`src/rtl/timer_pkg.sv`:
```
// Shared encodings for the timer0 count/compare path.
package timer_pkg;

    typedef enum logic [1:0] {
        MODE_NORMAL   = 2'b00,
        MODE_PC_PWM   = 2'b01,
        MODE_CTC      = 2'b10,
        MODE_FAST_PWM = 2'b11
    } mode_e;

    localparam logic DIR_UP   = 1'b0;
    localparam logic DIR_DOWN = 1'b1;

    // PWM modes double-buffer OCR; the others write it straight through.
    function automatic logic is_pwm(input mode_e m);
        return (m == MODE_PC_PWM) || (m == MODE_FAST_PWM);
    endfunction

endpackage

```
`src/rtl/dff_en_ar.sv`:
```
// Enabled register with asynchronous active-high clear to RESETVAL.
module dff_en_ar #(
    parameter int               WIDTH    = 1,
    parameter logic [WIDTH-1:0] RESETVAL = '0
) (
    input  logic             clk,
    input  logic             clr,
    input  logic             en,
    input  logic [WIDTH-1:0] d,
    output logic [WIDTH-1:0] q
);

    always_ff @(posedge clk or posedge clr) begin
        if (clr)     q <= RESETVAL;
        else if (en) q <= d;
    end

endmodule

```
`src/rtl/timer_counter_core.sv`:
```
// Timer0 count/compare core: counter, double-buffered compare, overflow and
// compare-match events and the waveform output for the four WGM0 modes.
module timer_counter_core
    import timer_pkg::*;
#(
    parameter int               WIDTH    = 8,
    parameter logic [WIDTH-1:0] RESETVAL = '0
) (
    input  logic             clk,
    input  logic             clr,
    input  logic             tick,
    input  logic [1:0]       mode,
    input  logic             cnt_we,
    input  logic [WIDTH-1:0] cnt_wdata,
    input  logic             ocr_we,
    input  logic [WIDTH-1:0] ocr_wdata,
    output logic [WIDTH-1:0] cnt,
    output logic [WIDTH-1:0] ocr,
    output logic             dir,
    output logic             tov_pulse,
    output logic             ocf_pulse,
    output logic             oc_out
);

    localparam logic [WIDTH-1:0] MAX = '1;
    localparam logic [WIDTH-1:0] ONE = WIDTH'(1);

    mode_e            m;
    logic             pwm, step, at_max, at_bot, eq, match, blk;
    logic [WIDTH-1:0] ocr_buf;
    logic [WIDTH-1:0] cnt_d, ocr_d, buf_d;
    logic             cnt_en, ocr_en;
    logic             dir_d, blk_d, oc_d, tov_d, ocf_d;

    assign m      = mode_e'(mode);
    assign pwm    = is_pwm(m);
    // A TCNT write in the same cycle swallows the tick entirely.
    assign step   = tick & ~cnt_we;
    assign at_max = (cnt == MAX);
    assign at_bot = (cnt == '0);
    assign eq     = (cnt == ocr);
    assign match  = step & eq & ~blk;

    assign cnt_en = cnt_we | step;
    assign ocr_en = ~pwm | (step & at_max);

    always_comb begin
        cnt_d = cnt;
        dir_d = dir;
        blk_d = blk;
        oc_d  = oc_out;
        tov_d = 1'b0;
        ocf_d = match;
        buf_d = ocr_wdata;
        // Non-PWM keeps ocr tracking ocr_buf, which also covers the copy on mode entry.
        if (!pwm) ocr_d = ocr_we ? ocr_wdata : ocr_buf;
        else      ocr_d = ocr_buf;

        if (cnt_we) begin
            cnt_d = cnt_wdata;
            blk_d = 1'b1;
        end else if (step) begin
            blk_d = 1'b0;
            case (m)
                MODE_NORMAL: begin
                    cnt_d = cnt + ONE;
                    tov_d = at_max;
                    if (match) oc_d = ~oc_out;
                end
                MODE_CTC: begin
                    cnt_d = eq ? '0 : cnt + ONE;
                    tov_d = at_max;
                    if (match) oc_d = ~oc_out;
                end
                MODE_FAST_PWM: begin
                    cnt_d = cnt + ONE;
                    tov_d = at_max;
                    if (at_max)     oc_d = 1'b1;
                    else if (match) oc_d = 1'b0;
                end
                MODE_PC_PWM: begin
                    if (dir == DIR_UP) begin
                        if (at_max) begin
                            dir_d = DIR_DOWN;
                            cnt_d = MAX - ONE;
                        end else begin
                            cnt_d = cnt + ONE;
                        end
                    end else begin
                        if (at_bot) begin
                            dir_d = DIR_UP;
                            cnt_d = ONE;
                            tov_d = 1'b1;
                        end else begin
                            cnt_d = cnt - ONE;
                        end
                    end
                    if (match) oc_d = (dir == DIR_DOWN);
                end
            endcase
        end

        if (m != MODE_PC_PWM) dir_d = DIR_UP;
    end

    dff_en_ar #(.WIDTH(WIDTH), .RESETVAL(RESETVAL)) u_cnt (
        .clk(clk), .clr(clr), .en(cnt_en), .d(cnt_d), .q(cnt)
    );
    dff_en_ar #(.WIDTH(WIDTH)) u_ocr (
        .clk(clk), .clr(clr), .en(ocr_en), .d(ocr_d), .q(ocr)
    );
    dff_en_ar #(.WIDTH(WIDTH)) u_ocr_buf (
        .clk(clk), .clr(clr), .en(ocr_we), .d(buf_d), .q(ocr_buf)
    );
    dff_en_ar #(.WIDTH(1)) u_dir (
        .clk(clk), .clr(clr), .en(1'b1), .d(dir_d), .q(dir)
    );
    dff_en_ar #(.WIDTH(1)) u_blk (
        .clk(clk), .clr(clr), .en(1'b1), .d(blk_d), .q(blk)
    );
    dff_en_ar #(.WIDTH(1)) u_oc (
        .clk(clk), .clr(clr), .en(1'b1), .d(oc_d), .q(oc_out)
    );
    dff_en_ar #(.WIDTH(1)) u_tov (
        .clk(clk), .clr(clr), .en(1'b1), .d(tov_d), .q(tov_pulse)
    );
    dff_en_ar #(.WIDTH(1)) u_ocf (
        .clk(clk), .clr(clr), .en(1'b1), .d(ocf_d), .q(ocf_pulse)
    );

endmodule

```
`config.mk`:
```
export PLATFORM = asap7
export DESIGN_NAME = timer_counter_core
export DESIGN_NICKNAME = d
export VERILOG_FILES = /design/src/rtl/timer_pkg.sv /design/src/rtl/dff_en_ar.sv /design/src/rtl/timer_counter_core.sv
export SDC_FILE = /design/constraint.sdc
export NUM_CORES = 1
export LEC_CHECK = 0
export ABC_AREA = 1
export BUFFER_PORTS_ARGS = -buffer_cell BUFx2_ASAP7_75t_R
export CAP_MARGIN = 30
export CORE_AREA = 1.5 1.5 10.1 10.3
export CORNER = WC
export CTS_BUF_LIST = BUFx8_ASAP7_75t_R BUFx16f_ASAP7_75t_R
export DETAILED_ROUTE_END_ITERATION = 10
export DIE_AREA = 0 0 11.6 11.8
export PLACE_DENSITY = 0.66
export SLEW_MARGIN = 20
export SYNTH_ARGS = -nofsm -noshare
export SYNTH_HDL_FRONTEND = slang
export SYNTH_SLANG_ARGS = --single-unit
```
`constraint.sdc`:
```
# times in ps, capacitances in fF
create_clock -name clk -period 975 [get_ports clk]
set_input_delay 243.75 -clock clk [delete_from_list [all_inputs] [get_ports clk]]
set_output_delay 243.75 -clock clk [all_outputs]
set_load 2 [all_outputs]
```
`asap7_excerpts/config.mk`:
```
# Excerpt of asap7/config.mk
# The design's config.mk overrides what is set with ?=.
export DONT_USE_CELLS          = *x1p*_ASAP7* *xp*_ASAP7*
export DONT_USE_CELLS          += SDF* ICG*
export MIN_ROUTING_LAYER       ?= M2
export MIN_CLK_ROUTING_LAYER   ?= M4
export MAX_ROUTING_LAYER       ?= M7
```
`asap7_excerpts/tech.lef`:
```
# Excerpt of asap7/lef/asap7_tech_1x_201209.lef
LAYER M1
  TYPE ROUTING ;
  DIRECTION VERTICAL ;
  PITCH 0.036 ;
  WIDTH 0.018 ;
END M1
LAYER M2
  TYPE ROUTING ;
  DIRECTION HORIZONTAL ;
  WIDTH 0.018 ;
  PITCH 0.045 0.036 ;
END M2
LAYER M3
  TYPE ROUTING ;
  DIRECTION VERTICAL ;
  PITCH 0.036 ;
  WIDTH 0.018 ;
END M3
LAYER M4
  TYPE ROUTING ;
  DIRECTION HORIZONTAL ;
  PITCH 0.048 ;
  WIDTH 0.024 ;
END M4
LAYER M5
  TYPE ROUTING ;
  DIRECTION VERTICAL ;
  PITCH 0.048 ;
  WIDTH 0.024 ;
END M5
LAYER M6
  TYPE ROUTING ;
  DIRECTION HORIZONTAL ;
  PITCH 0.064 ;
  WIDTH 0.032 ;
END M6
LAYER M7
  TYPE ROUTING ;
  DIRECTION VERTICAL ;
  PITCH 0.064 ;
  WIDTH 0.032 ;
  TYPE ROUTING ;
  DIRECTION VERTICAL ;
END M7
# Excerpt of asap7/lef/asap7sc7p5t_28_R_1x_220121a.lef
SITE asap7sc7p5t
  CLASS CORE ;
  SIZE 0.054 BY 0.270 ;
END asap7sc7p5t
```
`asap7_excerpts/setRC.tcl`:
```
# Excerpt of asap7/setRC.tcl
# kohm/um and fF/um, for estimates until the routed wires are extracted.
set_layer_rc -layer M2 -resistance 4.62311E-02 -capacitance 1.84542E-01
set_layer_rc -layer M3 -resistance 3.63251E-02 -capacitance 1.53955E-01
set_layer_rc -layer M4 -resistance 2.03083E-02 -capacitance 1.89434E-01
set_layer_rc -layer M5 -resistance 1.93005E-02 -capacitance 1.71593E-01
set_layer_rc -layer M6 -resistance 1.18619E-02 -capacitance 1.76146E-01
set_layer_rc -layer M7 -resistance 1.25311E-02 -capacitance 1.47030E-01
set_wire_rc -signal -resistance 3.23151E-02 -capacitance 1.73323E-01
set_wire_rc -clock -resistance 5.13971E-02 -capacitance 1.44549E-01
```
`asap7_excerpts/cells.lib`:
```
/* Excerpt of the cell library that the flow read, with its values unchanged. Cells: for some kinds
   of gate, the type with the most total area after synthesis of run 1. It also covers part of the
   worst setup path after layout of run 1. Delay tables are given for some arcs of that path. Units
   and nominal conditions, the same in each file, are given once. Other cells, attributes and tables
   are omitted. */
/* asap7/lib/NLDM/asap7sc7p5t_AO_RVT_SS_nldm_211120.lib.gz */
library (asap7sc7p5t_AO_RVT_SS_nldm_211120) {
  delay_model : table_lookup;
  capacitive_load_unit (1,ff);
  leakage_power_unit : "1pW";
  time_unit : "1ps";
  voltage_unit : "1V";
  nom_temperature : 100;
  nom_voltage : 0.63;
  operating_conditions (PVT_0P63V_100C) {
    process : 1;
    temperature : 100;
    voltage : 0.63;
  }
  cell (AOI22x1_ASAP7_75t_R) {
    area : 0.1458;
    leakage_power () {
      value : 2312.98;
    }
    pin (Y) {
      direction : output;
      function : "(!A1 * !B1) + (!A1 * !B2) + (!A2 * !B1) + (!A2 * !B2)";
      max_capacitance : 46.08;
    }
    pin (A1) {
      direction : input;
      capacitance : 0.987656;
      rise_capacitance : 0.987656;
      fall_capacitance : 0.974567;
    }
    pin (A2) {
      direction : input;
      capacitance : 1.12209;
      rise_capacitance : 1.12209;
      fall_capacitance : 1.12164;
    }
    pin (B1) {
      direction : input;
      capacitance : 0.901128;
      rise_capacitance : 0.901128;
      fall_capacitance : 0.89825;
    }
    pin (B2) {
      direction : input;
      capacitance : 1.03835;
      rise_capacitance : 1.02874;
      fall_capacitance : 1.03835;
    }
  }
}
/* asap7/lib/NLDM/asap7sc7p5t_INVBUF_RVT_SS_nldm_220122.lib.gz */
library (asap7sc7p5t_INVBUF_RVT_SS_nldm_211120) {
  lu_table_template (delay_template_7x7_x1) {
    variable_1 : input_net_transition;
    variable_2 : total_output_net_capacitance;
  }
  cell (BUFx2_ASAP7_75t_R) {
    area : 0.0729;
    pin (Y) {
      direction : output;
      function : "A";
      max_capacitance : 92.16;
      timing () {
        related_pin : "A";
        timing_sense : positive_unate;
        timing_type : combinational;
        cell_rise (delay_template_7x7_x1) {
          index_1 ("5, 10, 20, 40, 80, 160, 320");
          index_2 ("1.44, 2.88, 5.76, 11.52, 23.04, 46.08, 92.16");
          values ( \
            "24.4071, 29.7048, 39.3654, 58.0474, 95.0163, 168.819, 316.285", \
            "26.3042, 31.6256, 41.1868, 59.9505, 96.839, 170.67, 318.201", \
            "29.897, 35.1704, 44.8399, 63.53, 100.531, 174.337, 321.807", \
            "36.702, 41.9959, 51.6744, 70.2806, 107.291, 181.112, 328.579", \
            "46.8935, 52.3365, 62.1418, 80.8792, 117.768, 191.583, 339.081", \
            "60.9308, 66.7068, 76.5867, 95.437, 132.318, 205.994, 353.48", \
            "79.8397, 86.3696, 96.8407, 115.442, 152.355, 226.391, 373.977" \
          );
        }
      }
    }
    pin (A) {
      direction : input;
      capacitance : 0.5065;
      rise_capacitance : 0.5065;
      fall_capacitance : 0.506375;
    }
  }
  cell (INVx1_ASAP7_75t_R) {
    area : 0.04374;
    leakage_power () {
      value : 707.158;
    }
    pin (Y) {
      direction : output;
      function : "!A";
      max_capacitance : 46.08;
      timing () {
        related_pin : "A";
        timing_sense : negative_unate;
        timing_type : combinational;
        cell_rise (delay_template_7x7_x1) {
          index_1 ("5, 10, 20, 40, 80, 160, 320");
          index_2 ("0.72, 1.44, 2.88, 5.76, 11.52, 23.04, 46.08");
          values ( \
            "9.93603, 14.6233, 23.8787, 42.3144, 79.1168, 152.711, 299.817", \
            "11.7055, 16.4251, 25.6911, 44.1006, 80.8881, 154.471, 301.598", \
            "15.21, 20.0288, 29.3156, 47.7034, 84.4857, 158.116, 305.027", \
            "20.1677, 26.8262, 36.9058, 55.3468, 92.0173, 165.379, 312.396", \
            "26.7299, 36.0015, 49.924, 70.5385, 107.323, 180.453, 327.172", \
            "35.0102, 47.861, 67.3146, 96.2208, 137.845, 211.234, 357.597", \
            "45.5214, 63.2034, 89.6068, 130.32, 188.379, 272.288, 419.513" \
          );
        }
      }
    }
    pin (A) {
      direction : input;
      capacitance : 0.578766;
      rise_capacitance : 0.578766;
      fall_capacitance : 0.578112;
    }
  }
}
/* asap7/lib/NLDM/asap7sc7p5t_OA_RVT_SS_nldm_211120.lib.gz */
library (asap7sc7p5t_OA_RVT_SS_nldm_211120) {
  cell (OAI21x1_ASAP7_75t_R) {
    area : 0.11664;
    leakage_power () {
      value : 1909.21;
    }
    pin (Y) {
      direction : output;
      function : "(!A1 * !A2) + (!B)";
      max_capacitance : 46.08;
    }
    pin (A1) {
      direction : input;
      capacitance : 1.02824;
      rise_capacitance : 1.02824;
      fall_capacitance : 1.01848;
    }
    pin (A2) {
      direction : input;
      capacitance : 0.874367;
      rise_capacitance : 0.874367;
      fall_capacitance : 0.872499;
    }
    pin (B) {
      direction : input;
      capacitance : 1.16756;
      rise_capacitance : 1.16664;
      fall_capacitance : 1.16756;
    }
  }
}
/* asap7/lib/NLDM/asap7sc7p5t_SEQ_RVT_SS_nldm_220123.lib */
library (asap7sc7p5t_SEQ_RVT_SS_nldm_220123) {
  lu_table_template (delay_template_7x7) {
    variable_1 : input_net_transition;
    variable_2 : total_output_net_capacitance;
  }
  cell (DFFASRHQNx1_ASAP7_75t_R) {
    area : 0.37908;
    leakage_power () {
      value : 4004.39;
    }
    pin (QN) {
      direction : output;
      function : "IQN";
      max_capacitance : 46.08;
      timing () {
        related_pin : "CLK";
        timing_sense : non_unate;
        timing_type : rising_edge;
        cell_fall (delay_template_7x7) {
          index_1 ("5, 10, 20, 40, 80, 160, 320");
          index_2 ("0.72, 1.44, 2.88, 5.76, 11.52, 23.04, 46.08");
          values ( \
            "80.3453, 89.6984, 103.894, 124.444, 157.11, 215.258, 327.35", \
            "82.1774, 91.5516, 105.75, 126.286, 158.988, 217.08, 329.112", \
            "85.879, 95.2297, 109.433, 129.978, 162.66, 220.817, 332.963", \
            "92.7843, 102.134, 116.347, 136.878, 169.595, 227.733, 339.94", \
            "103.8, 113.186, 127.4, 147.952, 180.674, 238.76, 350.848", \
            "119.48, 128.851, 143.06, 163.615, 196.357, 254.443, 366.515", \
            "141.763, 151.05, 165.217, 185.76, 218.484, 276.574, 388.898" \
          );
        }
      }
    }
    pin (CLK) {
      direction : input;
      capacitance : 0.433982;
      rise_capacitance : 0.433982;
      fall_capacitance : 0.433396;
    }
    pin (D) {
      direction : input;
      capacitance : 0.527811;
      rise_capacitance : 0.527811;
      fall_capacitance : 0.521693;
    }
    pin (RESETN) {
      direction : input;
      capacitance : 0.704025;
      rise_capacitance : 0.704025;
      fall_capacitance : 0.701066;
    }
    pin (SETN) {
      direction : input;
      capacitance : 1.02641;
      rise_capacitance : 1.02641;
      fall_capacitance : 1.0259;
    }
    ff (IQN,IQNN) {
      clear : "!SETN";
      clocked_on : "CLK";
      next_state : "!D";
      preset : "!RESETN";
    }
  }
}
/* asap7/lib/NLDM/asap7sc7p5t_SIMPLE_RVT_SS_nldm_211120.lib.gz */
library (asap7sc7p5t_SIMPLE_RVT_SS_nldm_211120) {
  cell (NOR2x1_ASAP7_75t_R) {
    area : 0.08748;
    leakage_power () {
      value : 1352.53;
    }
    pin (Y) {
      direction : output;
      function : "(!A * !B)";
      max_capacitance : 46.08;
    }
    pin (A) {
      direction : input;
      capacitance : 0.940205;
      rise_capacitance : 0.913092;
      fall_capacitance : 0.940205;
    }
    pin (B) {
      direction : input;
      capacitance : 0.955654;
      rise_capacitance : 0.955654;
      fall_capacitance : 0.953931;
    }
  }
}
```
======== Use of the excerpt's cells after synthesis of run 1 ========
instances and area
  cell              number  total area (µm²)
  DFFASRHQNx1       29      10.993
  OAI21x1           20      2.333
  NOR2x1            21      1.837
  INVx1             35      1.531
  AOI22x1           9       1.312
  BUFx2             4       0.292
  other types (24)  116     13.472
  all cells         234     31.770

======== Worst setup path after layout of run 1, arc by arc ========
Loads are pin plus wire capacitance. Wire resistance can move a delay away from a plain table lookup.
start of the path
  path type ............................... register to output
  launch clock arrival .................... 65.4 ps
arcs
  cell         timing arc  edge in and out  wire delay to the input (ps)  slew at the input (ps)  fanout  load (fF)  cell delay (ps)  output arrival (ps)
  DFFASRHQNx1  CLK -> QN   rise -> fall     0.0                           20.8                    8       8.94       147.3            212.7
  INVx1        A -> Y      fall -> rise     1.2                           123.2                   3       2.89       59.4             273.2
  BUFx2        A -> Y      rise -> rise     0.1                           72.9                    1       2.15       47.7             321.1
at the end point
  data arrival time ....................... 321.3 ps
  required time ........................... 731.2 ps
  setup slack ............................. 410.0 ps

==> summary.md, run 1 <==
| Metric | Value |
|---|---|
| Crit. End Element | `output pin` |
| Peak supply drop | `711.7 uV` |
| Largest net degree at the start of global routing | `30` |
| Post-route ant nets | `0` |
| Root buffer cell | `BUFx8` |
| Synthesized flop and latch total | `29` |
| Worst Hold Class | `flip-flop to flip-flop` |
| Synth Cell Area | `31.77 sq um` |
| Placed insts | `around 360` |
| Hold Crit Depth | `1` |
| Placer Congestion | `0.6010` |
| Detailed placement HPWL | `499 um` |
| Reg2reg path depth | `7` |
| Critical path class | `flip-flop to output pin` |
| GR Overflow Total | `0` |
| Crit path DAT | `321 ps` |
| FF-to-FF Start | `u_cnt.q[2]` |
| # Post-CTS Setup Buffers | `0` |
| Post-cts repair resize count | `0` |
| Leakage power | `354.8 nW` |
| Routed vias/inst | `between 5 and 6` |
| Area contributors post-synth | `DFFASRHQNx1, OAI21x1, NOR2x1` |
| CP required | `731 ps` |
| Final Hold Fails | `0` |
| Drt drc | `0` |
| Die height | `roughly 12 um` |
| Max-slew headroom | `0.3805` |
| Total GRT Usage | `0.05577` |
| Finish-stage setup viols | `0` |
| Type of origin of the critical path | `flip-flop` |
| Seq/Total Area, Yosys | `0.3460` |
| Post-route minimum period | `between 500 and 600 ps` |
| Initial Util | `0.4283` |
| WL/cell | `1.657 um` |
| Pre-antenna DRT Iters | `4` |
| Critical Path Start | `u_cnt.q[6]` |
| Outcome | `complete, no violations` |
| Register area | `10.99 sq um` |
| Setup TNS | `0 ps` |
| RSZ-0062 raised after global routing | `false` |
| Pwr Density | `2124 mW/mm^2` |
| Sink Count | `29` |
| Layout Nets | `between 300 and 400` |
| # diodes | `0` |
| Row count | `32` |
| TritonCTS Buffers | `5` |
| Post-cts hold buffer count | `0` |
| Multi-input gate area | `17.53 sq um` |
| IO Port Bufs | `between 40 and 50` |
| Syn avg cell area | `around 0.14 sq um` |
| Max Clk Rate | `1770 MHz` |
| Htree depth | `2` |
| Worst-skew pair later-pin latency | `approximately 66 ps` |
| Hold_ws | `84.94 ps` |
| Cell accounting for the most synthesized area | `DFFASRHQNx1` |
| First-pass GRT wire length | `slightly below 1 mm` |
| 1st-iter DRT viols | `15` |
| Die W | `11.60 um` |
| Drt total wl | `603 um` |
| Core Region | `approximately 74 sq um` |
| Syn. warnings | `1` |
| Final Core Density | `0.5092` |
| Fin worst setup slack | `410.0 ps` |
| Worst slack, placed | `369.6 ps` |
| Hold Startpoint | `u_ocr_buf.q[0]` |
| Die ar. | `136.9 sq um` |
| Tcrit/Tclk final | `0.5795` |
| Synth unique cells | `30` |
| Max-slew violation count | `0` |
| Proportion of layout cells with a drive suffix above 1 | `0.3500` |
| DR vias | `around 2.2k` |
| Synthesized instance count | `between 200 and 250` |
| Filler cells | `around 430` |
| TritonCTS clock tree | `done` |
| Clock-pin slew on the worst setup and hold paths | `roughly 21 ps` |
| Share of the synthesized area in the top cell type | `0.3460` |
| Vias in the first global route | `2,056` |
| Total of max-cap violations | `0` |
| Ports | `43` |
| Worst Path Max Fanout | `8` |
| Fin cells | `364` |
| Longest Clk Path Bufs | `2` |
| Area growth from synthesis to layout | `18.91%` |
| Worst Tran Pin Value | `198.3 ps` |
| Post-Route Skew | `2.350 ps` |
-- area by class of cell --
class / count / share of cell area
Tap cell: 64 / 0.04940
Clock inverter: 3 / 0.004245
Timing Repair Buffer: 42 / 0.08105
Inverter: 43 / 0.05365
Tie cell: 29 / 0.03358
Sequential cell: 29 / 0.2910
Clock buffer: 5 / 0.02316
Multi-Input combinational cell: 149 / 0.4639
-- worst max-delay path: stages (launching register included) --
cell and delay (ps):
DFFASRHQNx1 147, INVx1 59, BUFx2 48
-- power by group --
part	switching (mW)	internal (mW)
clock network	0.0103	0.0142
registers	0.00399	0.0245
logic	0.0144	0.0126
-- flip-flops by register name (all words and copies together), names as in the netlist --
signal	cells
u_cnt.q	8
u_ocr.q	8
u_ocr_buf.q	8
u_blk.q	1
u_dir.q	1
u_oc.q	1
u_ocf.q	1
u_tov.q	1
-- cells in the final DEF, fill, tap and decap left out, types with 3 or more instances in the layout --
master       count
AOI21x1          8
XNOR2x1          5
NAND2x2          9
AND3x1           3
INVx2           10
TIEHIx1         29
BUFx2           42
AOI22x1          9
NOR2x2           8
AO221x1          6
BUFx8            5
AO21x1          13
AND2x2           9
AND2x4           6
XNOR2x2          4
DFFASRHQNx1     29
XOR2x2           6
OA21x2           4
INVx1           35
OR3x1            5
OAI21x1         20
NOR2x1          21
NAND2x1          9
-- path summary, 6_finish.rpt --
| kind | to | slack (ps) |
|---|---|---|
| min reg2reg | u_ocr.q[0] | 85 |
| max | cnt[6] | 410 |
| max in group asynchronous | u_cnt.q[1] | 706 |
| max reg2reg | u_dir.q | 550 |
| min in group asynchronous | u_ocr_buf.q[7] | 228 |
| min | u_ocr.q[0] | 85 |
-- cells in the mapped netlist, drive strengths merged --
| cell | count |
|---|---|
| AND2 | 15 |
| AND3 | 3 |
| AO21 | 13 |
| AO22 | 1 |
| AO221 | 6 |
| AOI21 | 8 |
| AOI22 | 9 |
| BUF | 12 |
| DFFASRHQN | 29 |
| INV | 43 |
| NAND2 | 18 |
| NAND3 | 1 |
| NOR2 | 29 |
| OA21 | 4 |
| OA22 | 1 |
| OAI21 | 20 |
| OAI22 | 1 |
| OR3 | 5 |
| TIEHI | 1 |
| XNOR2 | 9 |
| XOR2 | 6 |
-- cells by family after synthesis --
logic type	synth area share
AOI/OAI and AO/OA	0.2336
xor gates and xnor gates	0.07802
buffers and inverters	0.1010
DFF	0.3460
other	0.001377
and+or+nand+nor	0.2400
-- metrics by stage --
stage / power [mW] / instance area (sq um)
2_1_floorplan: 0.05221 / 32.99
3_3_place_gp: 0.05617 / 36.74
3_5_place_dp: 0.05636 / 36.74
4_1_cts: 0.08087 / 37.78
5_1_grt: 0.08343 / 37.78
6_report: 0.08025 / 37.78
-- per-layer routing --
metal	global-route usage	up-vias	wire length, um
M4	0.02546	27	46
M1	-	834	-
M3	0.1161	95	300
M5	0.01728	0	20
M2	0.1131	1196	236
M7	0	-	0
M6	0	0	0
Note: power is estimated with default switching activity, not from simulation.
==> inputs of run 2 (changes only) <==
==> constraint.sdc (replaced) <==
# times in ps, capacitances in fF
create_clock -name clk -period 590 [get_ports clk]
set_input_delay 147.5 -clock clk [delete_from_list [all_inputs] [get_ports clk]]
set_output_delay 147.5 -clock clk [all_outputs]
set_load 2 [all_outputs]
==> run 2 against run 1 <==
  * Sequential power increased by 65%
  * Non-clock buffer count unchanged
  * Cell area stayed put
  * Flip-flop and latch count did not move
  * Critical path depth unchanged
  * Count of clock-buffer cells in the layout unchanged
  * Combinational power grew 64%
  * Die area unchanged
  * Register-to-register slack worse by 390 ps
  * Critical path type unchanged
  * Final cell count unchanged
  * Via count is 2.8% lower
==> summary.md, run 2 (synthesis gave the netlist of run 1 again) <==
| Metric | Value |
|---|---|
| Total GRT Usage | `0.05546` |
| IO Port Bufs | `42` |
| RSZ-0062 raised after global routing | `false` |
| Row count | `32` |
| Drt drc | `0` |
| Total of max-cap violations | `0` |
| Initial Util | `0.4283` |
| Worst-skew pair later-pin latency | `66 ps` |
| TritonCTS clock tree | `done` |
| Proportion of layout cells with a drive suffix above 1 | `0.3500` |
| Peak supply drop | `911.5 uV` |
| Drt total wl | `591 um` |
| Internal | `0.08463 mW` |
| CP required | `443 ps` |
| Max Clk Rate | `2148 MHz` |
| Die ar. | `136.9 sq um` |
| Hold_ws | `85.61 ps` |
| Die height | `roughly 12 um` |
| Root buffer cell | `BUFx8` |
| Clk pwr share | `0.305` |
| Biggest regs | `u_cnt.q (8), u_ocr.q (8), u_ocr_buf.q (8)` |
| Max-slew headroom | `0.3858` |
| Commonest non-fill, non-tap cell in the layout | `BUFx2` |
| Worst Hold Class | `flip-flop to flip-flop` |
| Area growth from synthesis to layout | `18.91%` |
| Tcrit/Tclk final | `0.7892` |
| Type of origin of the critical path | `flip-flop` |
| Sink Count | `29` |
| Max-slew violation count | `0` |
| Critical path class | `flip-flop to output pin` |
| Largest net degree at the start of global routing | `30` |
| Post-cts repair resize count | `0` |
| TritonCTS Buffers | `5` |
| Final Hold Fails | `0` |
| Ports | `43` |
| Core Region | `74.18 sq um` |
| Outcome | `complete, no violations` |
| Crit. End Element | `output pin` |
| Post-route minimum period | `465.6 ps` |
| Clock-pin slew on the worst setup and hold paths | `20 ps` |
| Switching Share | `0.3564` |
| # diodes | `0` |
| Post-Route Skew | `2.456 ps` |
| # Post-CTS Setup Buffers | `0` |
| Pwr Density | `3495 mW/mm^2` |
| Longest Clk Path Bufs | `2` |
| Routed vias/inst | `5.745` |
| DR vias | `2,091` |
| GR Overflow Total | `0` |
| WL/cell | `1.624 um` |
| Placer Congestion | `0.6014` |
| Layout Nets | `around 320` |
| Logic pwr share | `0.338` |
| 1st-iter DRT viols | `48` |
| Setup TNS | `0 ps` |
| Sequential power share | `0.357` |
| First-pass GRT wire length | `955 um` |
| Pre-antenna DRT Iters | `4` |
| Detailed placement HPWL | `495.1 um` |
| Finish-stage setup viols | `0` |
| Worst Path Max Fanout | `8` |
| Worst Tran Pin Value | `196.5 ps` |
| Die W | `around 12 um` |
| Crit path DAT | `318 ps` |
| Vias in the first global route | `between 2k and 2.5k` |
| Net Switching | `approximately 0.047 mW` |
| Post-route ant nets | `0` |
| Htree depth | `2` |
| Post-cts hold buffer count | `0` |
| Commonest non-fill, non-tap cells in the layout | `BUFx2, INVx1, DFFASRHQNx1, TIEHIx1, NOR2x1` |
| Leakage power | `354.8 nW` |
[run 2: per-layer routing]
layer / track usage / share of wire / up-vias / routed length [um]
M1: - / - / 833 / -
M5: 0.02729 / 0.052 / 0 / 31
M7: 0 / 0 / - / 0
M3: 0.1100 / 0.49 / 101 / 287
M4: 0.02170 / 0.086 / 35 / 51
M6: 0 / 0 / 0 / 0
M2: 0.1133 / 0.37 / 1122 / 221
[run 2: layout make-up]
class | count | area, sq um
multi-input combinational | 149 | 17.53
clock inverter | 3 | 0.1604
timing repair buffer | 42 | 3.062
clock buffer | 5 | 0.8748
fill | 421 | 36.41
tie | 29 | 1.268
tap | 64 | 1.866
sequential | 29 | 10.99
inverter | 43 | 2.027
[run 2: worst max-delay path: stages, from the launching register on]
cell and delay, ps:
DFFASRHQNx1 146, INVx1 58, BUFx2 47
[run 2: per-stage QoR]
stage / power (mW) / instance area [sq um] / std cells / setup WS [ps] / utilization
2_1_floorplan: 0.08607 / 32.99 / 262 / 191.3 / -
3_3_place_gp: 0.09261 / 36.74 / 356 / 89.50 / 0.4953
3_5_place_dp: 0.09291 / 36.74 / 356 / 79.46 / 0.4953
4_1_cts: 0.1335 / 37.78 / 364 / 122.4 / 0.5092
5_1_grt: 0.1375 / 37.78 / 364 / 112.6 / 0.5092
6_report: 0.1320 / 37.78 / 364 / 124.4 / 0.5092
[run 2: power by group through the flow]
stage | logic [mW] | registers, mW | clock network, mW
2_1_floorplan | 0.0413 | 0.0447 | 0
3_3_place_gp | 0.0448 | 0.0478 | 0
3_5_place_dp | 0.0451 | 0.0479 | 0
4_1_cts | 0.0451 | 0.0472 | 0.0412
5_1_grt | 0.0472 | 0.0476 | 0.0426
6_report | 0.0447 | 0.0471 | 0.0402
[run 2: path summary, 6_finish.rpt]
path	from	to	slack [ps]	cells after the start
max	u_cnt.q[6]	cnt[6]	124	2
min	u_ocr_buf.q[0]	u_ocr.q[0]	86	1
max reg2reg	u_cnt.q[2]	u_dir.q	163	7
min reg2reg	u_ocr_buf.q[0]	u_ocr.q[0]	86	1
max in group asynchronous	clr	u_cnt.q[4]	417	2
min in group asynchronous	clr	u_ocr_buf.q[6]	132	2
